[src/rtl/uart_frame_rx_pkg.sv]
// Shared definitions for the framed-UART receiver: FSM states, drop reasons
// and the CRC-32/ISO-HDLC constants.
package uart_frame_rx_pkg;

  typedef enum logic [2:0] {
    ST_HUNT  = 3'd0,
    ST_OPT   = 3'd1,
    ST_LEN   = 3'd2,
    ST_DATA  = 3'd3,
    ST_CSM   = 3'd4,
    ST_CHECK = 3'd5
  } state_e;

  localparam logic [2:0] ERR_NONE    = 3'd0;
  localparam logic [2:0] ERR_BAD_LEN = 3'd1;
  localparam logic [2:0] ERR_CRC     = 3'd2;
  localparam logic [2:0] ERR_TIMEOUT = 3'd3;
  localparam logic [2:0] ERR_LINE    = 3'd4;

  localparam logic [31:0] CRC_POLY   = 32'hEDB8_8320;
  localparam logic [31:0] CRC_INIT   = 32'hFFFF_FFFF;
  localparam logic [31:0] CRC_XOROUT = 32'hFFFF_FFFF;

  localparam int CSM_BYTES = 4;

endpackage

[src/rtl/uart_frame_rx_crc32_byte.sv]
// Reflected CRC-32 register advanced by one whole byte per enabled cycle.
// The output is the raw register; the caller applies the final xor.
module crc32_byte
  import uart_frame_rx_pkg::*;
#(
  parameter int W = 8
) (
  input  logic         CLK,
  input  logic         RST,
  input  logic         init,
  input  logic         en,
  input  logic [W-1:0] in_byte,
  output logic [31:0]  crc
);

  logic [31:0] crc_q;
  logic [31:0] crc_d;
  logic [31:0] step;

  always_comb begin
    step = crc_q;
    // LSB-first bit loop: the reflected form consumes byte bit 0 first.
    for (int i = 0; i < W; i++) begin
      step = (step[0] ^ in_byte[i]) ? ((step >> 1) ^ CRC_POLY) : (step >> 1);
    end
    crc_d = crc_q;
    if (init) begin
      crc_d = CRC_INIT;
    end else if (en) begin
      crc_d = step;
    end
  end

  always_ff @(posedge CLK) begin
    if (RST) begin
      crc_q <= '0;
    end else begin
      crc_q <= crc_d;
    end
  end

  assign crc = crc_q;

endmodule

[src/rtl/uart_frame_rx.sv]
// Frame parser behind a byte UART: SYNC, option, length, payload, optional
// CRC-32 trailer. Reports a good frame or the reason a frame was dropped.
module uart_frame_rx
  import uart_frame_rx_pkg::*;
#(
  parameter int                   BYTE_SIZE   = 8,
  parameter int                   MAX_LEN     = 16,
  parameter logic [BYTE_SIZE-1:0] SYNC_BYTE   = 8'h7E,
  parameter bit                   CSM_EN      = 1'b1,
  parameter int                   TIMEOUT_CYC = 100000
) (
  input  logic                           CLK,
  input  logic                           RST,
  input  logic                           in_valid,
  input  logic [BYTE_SIZE-1:0]           in_data,
  input  logic                           in_err,
  output logic [BYTE_SIZE-1:0]           o_opt,
  output logic [BYTE_SIZE-1:0]           o_len,
  output logic [MAX_LEN*BYTE_SIZE-1:0]   o_data,
  output logic                           o_valid,
  output logic                           o_err,
  output logic [2:0]                     o_err_code
);

  localparam int                   BUF_W     = MAX_LEN * BYTE_SIZE;
  localparam int                   TMO_W     = $clog2(TIMEOUT_CYC + 1);
  localparam logic [BYTE_SIZE-1:0] MAX_LEN_B = BYTE_SIZE'(MAX_LEN);
  localparam logic [TMO_W-1:0]     TMO_LAST  = TMO_W'(TIMEOUT_CYC - 1);
  localparam logic [1:0]           CSM_LAST  = 2'(CSM_BYTES - 1);

  state_e                 state_q,     state_d;
  logic [BYTE_SIZE-1:0]   opt_q,       opt_d;
  logic [BYTE_SIZE-1:0]   len_q,       len_d;
  logic [BYTE_SIZE-1:0]   cnt_q,       cnt_d;
  logic [BUF_W-1:0]       buf_q,       buf_d;
  logic [23:0]            csm_q,       csm_d;
  logic [1:0]             csm_cnt_q,   csm_cnt_d;
  logic [TMO_W-1:0]       tmo_q,       tmo_d;
  logic [BYTE_SIZE-1:0]   o_opt_q,     o_opt_d;
  logic [BYTE_SIZE-1:0]   o_len_q,     o_len_d;
  logic [BUF_W-1:0]       o_data_q,    o_data_d;
  logic                   o_valid_q,   o_valid_d;
  logic                   o_err_q,     o_err_d;
  logic [2:0]             o_err_code_q, o_err_code_d;

  logic             crc_init;
  logic             crc_en;
  logic [31:0]      crc_val;
  logic [BUF_W-1:0] buf_wr;
  logic             crc_ok;
  logic             tmo_hit;

  crc32_byte #(.W(8)) u_crc (
    .CLK     (CLK),
    .RST     (RST),
    .init    (crc_init),
    .en      (crc_en),
    .in_byte (in_data[7:0]),
    .crc     (crc_val)
  );

  // The last trailer byte is compared straight off the bus, so the verdict is
  // registered on the same edge that moves the FSM into CHECK.
  assign crc_ok  = ((crc_val ^ CRC_XOROUT) == {csm_q, in_data[7:0]});
  assign tmo_hit = (state_q != ST_HUNT) && !in_valid && (tmo_q == TMO_LAST);

  always_comb begin
    state_d      = state_q;
    opt_d        = opt_q;
    len_d        = len_q;
    cnt_d        = cnt_q;
    buf_d        = buf_q;
    csm_d        = csm_q;
    csm_cnt_d    = csm_cnt_q;
    o_opt_d      = o_opt_q;
    o_len_d      = o_len_q;
    o_data_d     = o_data_q;
    o_valid_d    = 1'b0;
    o_err_d      = 1'b0;
    o_err_code_d = o_err_code_q;
    crc_init     = 1'b0;
    crc_en       = 1'b0;
    tmo_d        = (state_q == ST_HUNT || in_valid) ? '0 : tmo_q + 1'b1;
    buf_wr       = buf_q;
    buf_wr[cnt_q*BYTE_SIZE +: BYTE_SIZE] = in_data;

    if (state_q != ST_HUNT && in_err) begin
      o_err_d      = 1'b1;
      o_err_code_d = ERR_LINE;
      state_d      = ST_HUNT;
    end else if (tmo_hit) begin
      o_err_d      = 1'b1;
      o_err_code_d = ERR_TIMEOUT;
      state_d      = ST_HUNT;
    end else begin
      case (state_q)
        ST_HUNT: begin
          if (in_valid && in_data == SYNC_BYTE) begin
            crc_init = 1'b1;
            state_d  = ST_OPT;
          end
        end
        ST_OPT: begin
          if (in_valid) begin
            opt_d   = in_data;
            buf_d   = '0;
            cnt_d   = '0;
            state_d = ST_LEN;
          end
        end
        ST_LEN: begin
          if (in_valid) begin
            len_d = in_data;
            cnt_d = '0;
            if (in_data == '0 || in_data > MAX_LEN_B) begin
              o_err_d      = 1'b1;
              o_err_code_d = ERR_BAD_LEN;
              state_d      = ST_HUNT;
            end else begin
              state_d = ST_DATA;
            end
          end
        end
        ST_DATA: begin
          if (in_valid) begin
            buf_d  = buf_wr;
            cnt_d  = cnt_q + 1'b1;
            crc_en = 1'b1;
            if (cnt_q == len_q - 1'b1) begin
              csm_cnt_d = '0;
              if (CSM_EN) begin
                state_d = ST_CSM;
              end else begin
                o_opt_d   = opt_q;
                o_len_d   = len_q;
                o_data_d  = buf_wr;
                o_valid_d = 1'b1;
                state_d   = ST_CHECK;
              end
            end
          end
        end
        ST_CSM: begin
          if (in_valid) begin
            csm_d     = {csm_q[15:0], in_data[7:0]};
            csm_cnt_d = csm_cnt_q + 1'b1;
            if (csm_cnt_q == CSM_LAST) begin
              state_d = ST_CHECK;
              if (crc_ok) begin
                o_opt_d   = opt_q;
                o_len_d   = len_q;
                o_data_d  = buf_q;
                o_valid_d = 1'b1;
              end else begin
                o_err_d      = 1'b1;
                o_err_code_d = ERR_CRC;
              end
            end
          end
        end
        ST_CHECK: begin
          state_d = ST_HUNT;
        end
        default: begin
          state_d = ST_HUNT;
        end
      endcase
    end
  end

  always_ff @(posedge CLK) begin
    if (RST) begin
      state_q      <= ST_HUNT;
      opt_q        <= '0;
      len_q        <= '0;
      cnt_q        <= '0;
      buf_q        <= '0;
      csm_q        <= '0;
      csm_cnt_q    <= '0;
      tmo_q        <= '0;
      o_opt_q      <= '0;
      o_len_q      <= '0;
      o_data_q     <= '0;
      o_valid_q    <= 1'b0;
      o_err_q      <= 1'b0;
      o_err_code_q <= ERR_NONE;
    end else begin
      state_q      <= state_d;
      opt_q        <= opt_d;
      len_q        <= len_d;
      cnt_q        <= cnt_d;
      buf_q        <= buf_d;
      csm_q        <= csm_d;
      csm_cnt_q    <= csm_cnt_d;
      tmo_q        <= tmo_d;
      o_opt_q      <= o_opt_d;
      o_len_q      <= o_len_d;
      o_data_q     <= o_data_d;
      o_valid_q    <= o_valid_d;
      o_err_q      <= o_err_d;
      o_err_code_q <= o_err_code_d;
    end
  end

  assign o_opt      = o_opt_q;
  assign o_len      = o_len_q;
  assign o_data     = o_data_q;
  assign o_valid    = o_valid_q;
  assign o_err      = o_err_q;
  assign o_err_code = o_err_code_q;

endmodule

[config.mk]
export PLATFORM = asap7
export DESIGN_NAME = uart_frame_rx
export DESIGN_NICKNAME = d
export VERILOG_FILES = /design/src/rtl/uart_frame_rx_pkg.sv /design/src/rtl/uart_frame_rx_crc32_byte.sv /design/src/rtl/uart_frame_rx.sv
export SDC_FILE = /design/constraint.sdc
export NUM_CORES = 1
export LEC_CHECK = 0
export ABC_CLOCK_PERIOD_IN_PS = 510
export BUFFER_PORTS_ARGS = -buffer_cell BUFx2_ASAP7_75t_R
export CAP_MARGIN = 30
export CORE_MARGIN = 2.5
export CORE_UTILIZATION = 35
export CORNER = BC
export CTS_BUF_LIST = BUFx8_ASAP7_75t_R
export DETAILED_ROUTE_END_ITERATION = 7
export RECOVER_POWER = 100
export SLEW_MARGIN = 40
export SYNTH_ARGS = -nofsm -noshare
export SYNTH_HDL_FRONTEND = slang
export SYNTH_SLANG_ARGS = --single-unit
export TNS_END_PERCENT = 5
[constraint.sdc]
# times in ps, capacitances in fF
create_clock -name CLK -period 510 [get_ports CLK]
set_clock_uncertainty 5 [all_clocks]
set_input_delay 153 -clock CLK [delete_from_list [all_inputs] [get_ports CLK]]
set_output_delay 153 -clock CLK [all_outputs]
set_load 3 [all_outputs]
==> impl_metrics.yaml, run 1 <==
floorplanning:
  ioPinCount: 161
  initial_core_util: 0.355
  core_area_sq_um: 722
  die_area_sq_mm: 0.00103
  die_y_um: 32.1
  die_w_um: 32.1
  std_cell_rows: 99
detailed_routing:
  dr.first_iter.drc_count: 514
  wl_per_cell_um: 2.57
  drt_wl_total_um: 5940
  drc: 0
  drtAntennaViolNets: 0
  num_vias: 17107
  via_per_inst: 7.42
  firstDrtPassIters: 4
place:
  place_area_sq_um: 266
  gp_congestion: 0.552
  hpwlAfterDp_um: 4230
  place_inst: 2229
  port_buffers: 160
  place_ws_ps: 64.4
clock_tree:
  htreeDepth: 2
  clock_sinks: 379
  ctsHoldBuffers: 0
  clk_path_buf_depth: 3
  postCtsSetupBuffers: 0
  cts_made_buffers: 44
  cts_tree: "done"
  clkLatencyLatePin_ps: 67
  root_buffer: "BUFx8"
  cts_resized: 0
  clk_pin_slew_ps: 12
power_and_ir_drop:
  power.density_mw_per_mm2: 8370
  peakVddDrop_mv: 3.26
  p_leak_nw: 180
  p_comb_frac: 0.104
  switching_share: 0.236
  p_int_mw: 1.77
  p_clk_frac: 0.396
  finalPower_mw: 2.31
  net-switching-power_mw: 0.545
  sequentialPowerShare: 0.500
setup_path:
  cp_slowest_cell: "OR5x1"
  startpoint: "in_data[0]"
  reg2reg_slack_ps: 124
  crit_fanout: 39
  r2r_end: "o_data[72]$_SDFFE_PP0P_"
  endpoint_kind: "flip-flop"
  worst_ep_arrival_time_ps: 478
  cp-start-kind: "input port"
  crit_path_end: "o_data[72]$_SDFFE_PP0P_"
  required_ps: 560
  worstRegToRegCells: 7
  r2r-start: "state_q[2]$_SDFFE_PP0P_"
  slowest_delay_ps: 79
  critical_path.cell_chain: "BUFx2 -> XOR2x2 -> OR4x1 -> OR4x1 -> OR5x1 -> BUFx2 -> NAND2x1 -> OA211x2"
  critPathKind: "input port to flip-flop"
layout:
  nNetsFinal: 2039
  antennaDiodeCount: 0
  drive_above_1_share: 0.340
  final_util: 0.383
  area_growth_pct: 7.77
  stdcell_count: 2307
  design_area_sq_um: 276
yosys:
  yosysSeqAreaShare: 0.431
  yosysWarningCount: 1
  ys_types: 33
  ys_seq_elements: 379
  syn_avg_cell_area_sq_um: 0.133
  synthFlopType: "DFFHQNx1"
  syn_area_sq_um: 256
  synth_cells: 1928
  async_flop_share: 0
  synthesis.nets: 1940
global_routing:
  grt.overflow.total: 0
  grt_pass1_vias: 15362
  track_usage: 0.0668
  grt_pass1_wl_um: 8900
  grt_max_degree: 100
status:
  violations: "max-capacitance violations, max-slew violations"
  status: "finished, violations left"
timing:
  slew_headroom: -0.163
  setup_viol: 0
  hold_violations: 0
  fmax_mhz: 2340
  worst_slew_pin_slew_ps: 372
  setup_tns_ps: 0
  post-route-period-util: 0.839
  rsz0062_at_grt: "no"
  slew_viol_final: 75
  timing.final.crit_period_ps: 428
  hold_ws_ps: 31.3
  setup_ws_ps: 82.3
flow_run:
  cap_violations: 1
min_path:
  hold_path.class: "flip-flop to flip-flop"
[state kept, by name, indices dropped and copies added, names as in the netlist, 8 cells and up]
name,flops
buf_q,128
cnt_q,8
csm_q,24
len_q,8
o_data,128
o_len,8
o_opt,8
opt_q,8
tmo_q,17
u_crc.crc,32
[Yosys cell counts, drive strengths merged, types with 21 or more instances]
master	instances	area [sq um]
XOR2	32	5.13
OAI22	66	9.62
BUF	135	12.2
AOI21	21	2.45
NAND2	221	19.3
OA21	30	3.06
AO21	26	2.27
OA211	195	22.7
AND3	64	5.60
AO221	26	3.79
DFFHQN	379	111
INV	353	15.4
XNOR2	83	13.3
AND2	97	8.49
AO32	37	4.32
OR3	33	2.89
[cells by family (layout without fill, tap and decap cells)]
family          after synthesis  in the layout  share of synthesized area
buf+inv                     488            619                      0.108
xor+xnor                    115            115                     0.0719
simple gates                516            516                      0.184
flops                       379            379                      0.431
compound gates              430            430                      0.205
[per-layer routing]
metal	share of wire	wire length [um]	track usage	up-vias
M6	0	0	0	0
M5	0.029	172	0.0135	0
M3	0.48	2870	0.134	790
M2	0.41	2460	0.157	9537
M7	0	0	0	-
M1	-	-	-	6612
M4	0.073	436	0.0196	168
[critical path: cells and delay by family]
kind,cells,cell delay (ps)
AND/OR/NAND/NOR,4,155
buffers and inverters,2,94
XOR/XNOR,1,30
AO/OA/AOI/OAI,1,22
[worst min path at each step]
stage / start / endpoint / slack, ps / cells after the start
2_1_floorplan: buf_q[40]$_SDFFE_PP0P_ / buf_q[40]$_SDFFE_PP0P_ / 30 / 1
3_3_place_gp: buf_q[46]$_SDFFE_PP0P_ / buf_q[46]$_SDFFE_PP0P_ / 31 / 1
3_5_place_dp: buf_q[46]$_SDFFE_PP0P_ / buf_q[46]$_SDFFE_PP0P_ / 31 / 1
4_1_cts: buf_q[46]$_SDFFE_PP0P_ / buf_q[46]$_SDFFE_PP0P_ / 31 / 1
5_1_grt: buf_q[46]$_SDFFE_PP0P_ / buf_q[46]$_SDFFE_PP0P_ / 33 / 1
6_report: buf_q[44]$_SDFFE_PP0P_ / buf_q[44]$_SDFFE_PP0P_ / 31 / 1
[power groups by stage]
stage                     clock network [mW]  registers [mW]  logic (mW)
final                                  0.915            1.16       0.240
after global routing                   0.964            1.16       0.249
after CTS                              0.927            1.16       0.239
after detailed placement                   0            1.19       0.239
after global placement                     0            1.19       0.238
after floorplan                            0            1.19       0.221
[cell usage in the layout, fill, tap and decap left out, types with 2 or more instances in the layout]
cell	synthesis	final
OAI21x1	14	14
BUFx6f	0	2
INVx2	0	2
AOI221x1	6	6
OAI22x1	66	66
AND4x1	19	19
NAND2x1	221	221
AOI21x1	21	21
OR4x1	14	14
AND2x2	97	97
BUFx8	0	56
OR3x1	33	33
NAND3x1	9	9
OA21x2	30	30
BUFx3	19	9
OA211x2	195	195
AO21x1	26	26
INVx3	0	2
AND5x1	14	14
OR2x2	11	11
OR5x1	10	10
XOR2x2	32	32
DFFHQNx1	379	379
AO22x1	6	6
AO32x1	37	37
NOR2x1	20	20
BUFx2	104	177
INVx1	353	369
AO221x1	26	26
NOR3x1	4	4
AND3x1	64	64
XNOR2x2	83	83
[cell type report]
type / instances / area [sq um]
Clock inverter: 22 / 1.17
Multi-Input combinational cell: 1061 / 118
Timing Repair Buffer: 188 / 14.0
Fill cell: 3453 / 445
Tap cell: 248 / 7.23
Clock buffer: 56 / 9.80
Inverter: 353 / 15.4
Sequential cell: 379 / 111
No activity file was read; power rests on OpenSTA's default activity.
==> inputs of run 2 (changes only) <==
ABC_CLOCK_PERIOD_IN_PS = 350   (was 510)
clock period = 350 ps   (was 510 ps; I/O delays follow)
==> run 2 against run 1 <==
Compared with the run above: the run now ends clean; sequential share of layout area fell by 0.46 points; cell area up 1.2%; core utilization grew 0.45 points; via count increased by 0.60%; sequential cell count stayed put; first-iteration DRC count up 1.8%; critical endpoint is now o_data[27]$_SDFFE_PP0P_; highest routed layer unchanged.
==> impl_metrics.yaml, run 2 (synthesis gave the netlist of run 1 again) <==
status:
  status: "finished clean"
timing:
  worst_slew_pin_slew_ps: 150
  slew_headroom: 0.532
  timing.final.crit_period_ps: 314
  fmax_mhz: 3190
  hold_ws_ps: 31.4
  setup_tns_ps: 0
  setup_viol: 0
  post-route-period-util: 0.896
  hold_violations: 0
  slew_viol_final: 0
  rsz0062_at_grt: "no"
setup_path:
  slowest_delay_ps: 62
  endpoint_kind: "flip-flop"
  cp-start-kind: "flip-flop"
  required_ps: 401
  reg2reg_slack_ps: 36
  crit_fanout: 21
  critical_path.cell_chain: "AND3x1 -> OA21x2 -> NAND2x1 -> OR5x1 -> BUFx2 -> BUFx2 -> NAND2x1 -> OA211x2"
  cp_slowest_cell: "DFFHQNx1"
  crit_buf_inv: 2
  critPathKind: "flip-flop to flip-flop"
  worst_ep_arrival_time_ps: 365
  path_delay_family: "simple AND/OR/NAND/NOR gates"
detailed_routing:
  firstDrtPassIters: 6
  drc: 0
  via_per_inst: 7.36
  wl_per_cell_um: 2.55
  num_vias: 17210
  drtAntennaViolNets: 0
  drt_wl_total_um: 5960
  dr.first_iter.drc_count: 523
clock_tree:
  clk_path_buf_depth: 3
  clk_pin_slew_ps: 11
  clkLatencyLatePin_ps: 67
  cts_tree: "done"
  clock_sinks: 379
  cts_resized: 0
  htreeDepth: 2
  ctsHoldBuffers: 0
  root_buffer: "BUFx8"
  postCtsSetupBuffers: 0
  cts_made_buffers: 45
power_and_ir_drop:
  p_leak_nw: 184
  peakVddDrop_mv: 4.66
  finalPower_mw: 3.39
  power.density_mw_per_mm2: 12100
min_path:
  hold_path.class: "flip-flop to flip-flop"
layout:
  stdcell_count: 2337
  final_common_cell: "DFFHQNx1"
  final_cell_mix: "DFFHQNx1 (379), INVx1 (363), NAND2x1 (221)"
  final_util: 0.387
  nFillCells: 3481
  nNetsFinal: 2074
  drive_above_1_share: 0.352
  area_growth_pct: 9.03
  antennaDiodeCount: 0
flow_run:
  cap_violations: 0
floorplanning:
  core_area_sq_um: 722
  die_w_um: 32.1
  die_y_um: 32.1
  initial_core_util: 0.355
  ioPinCount: 161
  die_area_sq_mm: 0.00103
  std_cell_rows: 99
global_routing:
  grt_max_degree: 72
  grt_pass1_wl_um: 8970
  grt.overflow.total: 0
  track_usage: 0.0671
  grt_pass1_vias: 15695
place:
  port_buffers: 160
  place_inst: 2263
  hpwlAfterDp_um: 4360
  gp_congestion: 0.557
-- run 2: where the power goes --
group	internal [mW]	leakage, nW	switching, mW
combinational	0.176	112	0.181
clock	0.748	9.21	0.597
sequential	1.67	62.5	0.0176
-- run 2: stage by stage --
stage | instance area, sq um | worst slack [ps]
floorplan | 256 | 24.8
global placement | 270 | -6.12
detailed placement | 270 | -6.82
CTS | 281 | 62.3
global route | 280 | 29.3
finish | 280 | 36.3
-- run 2: final timing paths --
kind,start,endpoint,cells past startpoint
worst max register to register,state_q[2]$_SDFFE_PP0P_,o_data[27]$_SDFFE_PP0P_,8
worst max-delay path,state_q[2]$_SDFFE_PP0P_,o_data[27]$_SDFFE_PP0P_,8
worst min register to register,buf_q[40]$_SDFFE_PP0P_,buf_q[40]$_SDFFE_PP0P_,1
worst min-delay path,buf_q[40]$_SDFFE_PP0P_,buf_q[40]$_SDFFE_PP0P_,1
-- run 2: routing by layer --
| layer | part of all wire | global-route usage | wire (um) | vias up |
|---|---|---|---|---|
| M1 | - | - | - | 6677 |
| M2 | 0.41 | 0.159 | 2440 | 9511 |
| M3 | 0.48 | 0.133 | 2850 | 846 |
| M4 | 0.076 | 0.0182 | 450 | 176 |
| M5 | 0.035 | 0.0161 | 210 | 0 |
| M6 | 0 | 0 | 0 | 0 |
| M7 | 0 | 0 | 0 | - |
-- run 2: area by class of cell --
cell class	instances	area, sq um	share of cell area
inverters	353	15.5	0.0553
multi-input cells	1061	118	0.423
repair buffers	222	16.8	0.0600
clock buffers	57	9.97	0.0357
clock inverters	17	1.40	0.00501
well taps	248	7.23	0.0259
flip-flops and latches	379	111	0.395
==> inputs of run 3 (changes only) <==
ABC_CLOCK_PERIOD_IN_PS = 290   (was 350)
CAP_MARGIN = 40   (was 30)
clock period = 290 ps   (was 350 ps; I/O delays follow)
==> run 3 against run 2 <==
Compared with the run above: combinational power increased by 29%; sequential share of layout area fell by 0.49 points; clock-buffer cell count decreased by 2; maximum frequency is 13% higher; power up 20%; worst hold slack got worse by 0.24 ps; via count increased by 1.1%; global-route usage is 0.079 points higher; register-to-register slack worse by 25 ps; core utilization is 0.49 points higher; largest cell class unchanged; largest power group unchanged; highest routed layer unchanged.
==> impl_metrics.yaml, run 3 (synthesis gave the netlist of run 1 again) <==
timing:
  slew_headroom: 0.633
  rsz0062_at_grt: "no"
  fmax_mhz: 3590
  setup_viol: 0
  post-route-period-util: 0.960
  hold_violations: 0
  timing.final.crit_period_ps: 279
  worst_slew_pin_slew_ps: 118
  setup_tns_ps: 0
  slew_viol_final: 0
power_and_ir_drop:
  p_int_mw: 3.11
  p_leak_nw: 189
  net-switching-power_mw: 0.956
  peakVddDrop_mv: 6.35
  power.density_mw_per_mm2: 14400
  p_comb_frac: 0.113
  sequentialPowerShare: 0.499
  finalPower_mw: 4.07
  p_clk_frac: 0.389
  switching_share: 0.235
global_routing:
  grt_max_degree: 98
  grt.overflow.total: 0
  track_usage: 0.0679
  grt_pass1_vias: 15891
  grt_pass1_wl_um: 9030
setup_path:
  cp_slowest_cell: "DFFHQNx1"
  startpoint: "u_crc.crc[16]$_SDFFE_PP0P_"
  crit_fanout: 23
  path_common_cell: "OR4x1"
  path_delay_family: "simple AND/OR/NAND/NOR gates"
  critical_path.cell_chain: "XNOR2x2 -> OR4x1 -> OR4x1 -> OR5x2 -> BUFx6f -> BUFx4f -> NAND2x1 -> OA211x2"
  required_ps: 341
  worst_ep_arrival_time_ps: 330
  r2r-start: "u_crc.crc[16]$_SDFFE_PP0P_"
  cp-start-kind: "flip-flop"
  critPathKind: "flip-flop to flip-flop"
  endpoint_kind: "flip-flop"
  slowest_delay_ps: 45
  crit_buf_inv: 2
clock_tree:
  cts_resized: 0
  cts_made_buffers: 44
  ctsHoldBuffers: 0
  clk_pin_slew_ps: 12
  root_buffer: "BUFx8"
  clk_path_buf_depth: 3
  postCtsSetupBuffers: 0
  clkLatencyLatePin_ps: 66
  htreeDepth: 2
  clock_sinks: 379
  cts_tree: "done"
layout:
  area_growth_pct: 10.4
  final_common_cell: "DFFHQNx1"
  antennaDiodeCount: 0
  final_cell_mix: "DFFHQNx1 (379), INVx1 (367), NAND2x1 (221)"
  drive_above_1_share: 0.362
  nNetsFinal: 2109
  nFillCells: 3534
detailed_routing:
  drtAntennaViolNets: 0
  drc: 0
  num_vias: 17397
  dr.first_iter.drc_count: 581
  via_per_inst: 7.33
  wl_per_cell_um: 2.55
  drt_wl_total_um: 6040
  firstDrtPassIters: 6
min_path:
  min_from: "buf_q[43]$_SDFFE_PP0P_"
  hold_path.class: "flip-flop to flip-flop"
place:
  hpwlAfterDp_um: 4410
  gp_congestion: 0.555
  port_buffers: 160
floorplanning:
  std_cell_rows: 99
  core_area_sq_um: 722
  initial_core_util: 0.355
  die_area_sq_mm: 0.00103
  ioPinCount: 161
  die_w_um: 32.1
  die_y_um: 32.1
flow_run:
  cap_violations: 0
status:
  status: "finished clean"
[run 3: changes by cell type in the layout (fill, tap and decap cells not counted), sizes merged]
cell and delta:
CKINVDC -1, BUF +34, INV +2
[run 3: path summary, 6_finish.rpt]
check | end | slack (ps) | depth (start not counted)
worst min register to register | buf_q[43]$_SDFFE_PP0P_ | 31 | 1
worst max register to register | o_data[107]$_SDFFE_PP0P_ | 11 | 8
worst max-delay path | o_data[107]$_SDFFE_PP0P_ | 11 | 8
worst min-delay path | buf_q[43]$_SDFFE_PP0P_ | 31 | 1
[run 3: through the flow]
step                hold WS, ps   util  std cells  setup slack [ps]  cell area (sq um)
floorplan                  29.5      -       1928             -11.0                256
global placement           30.7  0.378       2299             -44.7                273
detailed placement         30.9  0.378       2299             -45.3                273
CTS                        31.3  0.393       2372              13.7                284
global route               31.8  0.392       2372              3.58                283
finish                     31.2  0.392       2372              11.5                283
[run 3: power by group through the flow]
stage | registers [mW] | clock network [mW] | logic (mW)
5_1_grt | 2.03 | 1.66 | 0.477
3_3_place_gp | 2.09 | 0 | 0.457
2_1_floorplan | 2.09 | 0 | 0.389
6_report | 2.03 | 1.58 | 0.459
4_1_cts | 2.03 | 1.60 | 0.461
3_5_place_dp | 2.09 | 0 | 0.460
[run 3: cell type report]
cell class	instances	area, sq um	share of cell area
multi-input cells	1061	118	0.417
flip-flops and latches	379	111	0.390
repair buffers	258	20.9	0.0738
inverters	353	15.5	0.0547
clock buffers	55	9.62	0.0340
well taps	248	7.23	0.0255
clock inverters	18	1.15	0.00407
[run 3: worst reg2reg max path: stages (launching register included)]
cell and delay [ps]:
DFFHQNx1 45, XNOR2x2 28, OR4x1 31, OR4x1 31
OR5x2 39, BUFx6f 20, BUFx4f 34, NAND2x1 16
OA211x2 20
[run 3: routing by layer]
metal | share of wire | routed length [um] | track usage | up-vias
M7 | 0 | 0 | 0 | -
M6 | 0 | 0 | 0 | 0
M5 | 0.034 | 204 | 0.0168 | 0
M4 | 0.076 | 460 | 0.0172 | 170
M3 | 0.49 | 2940 | 0.138 | 857
M2 | 0.40 | 2430 | 0.157 | 9623
M1 | - | - | - | 6747
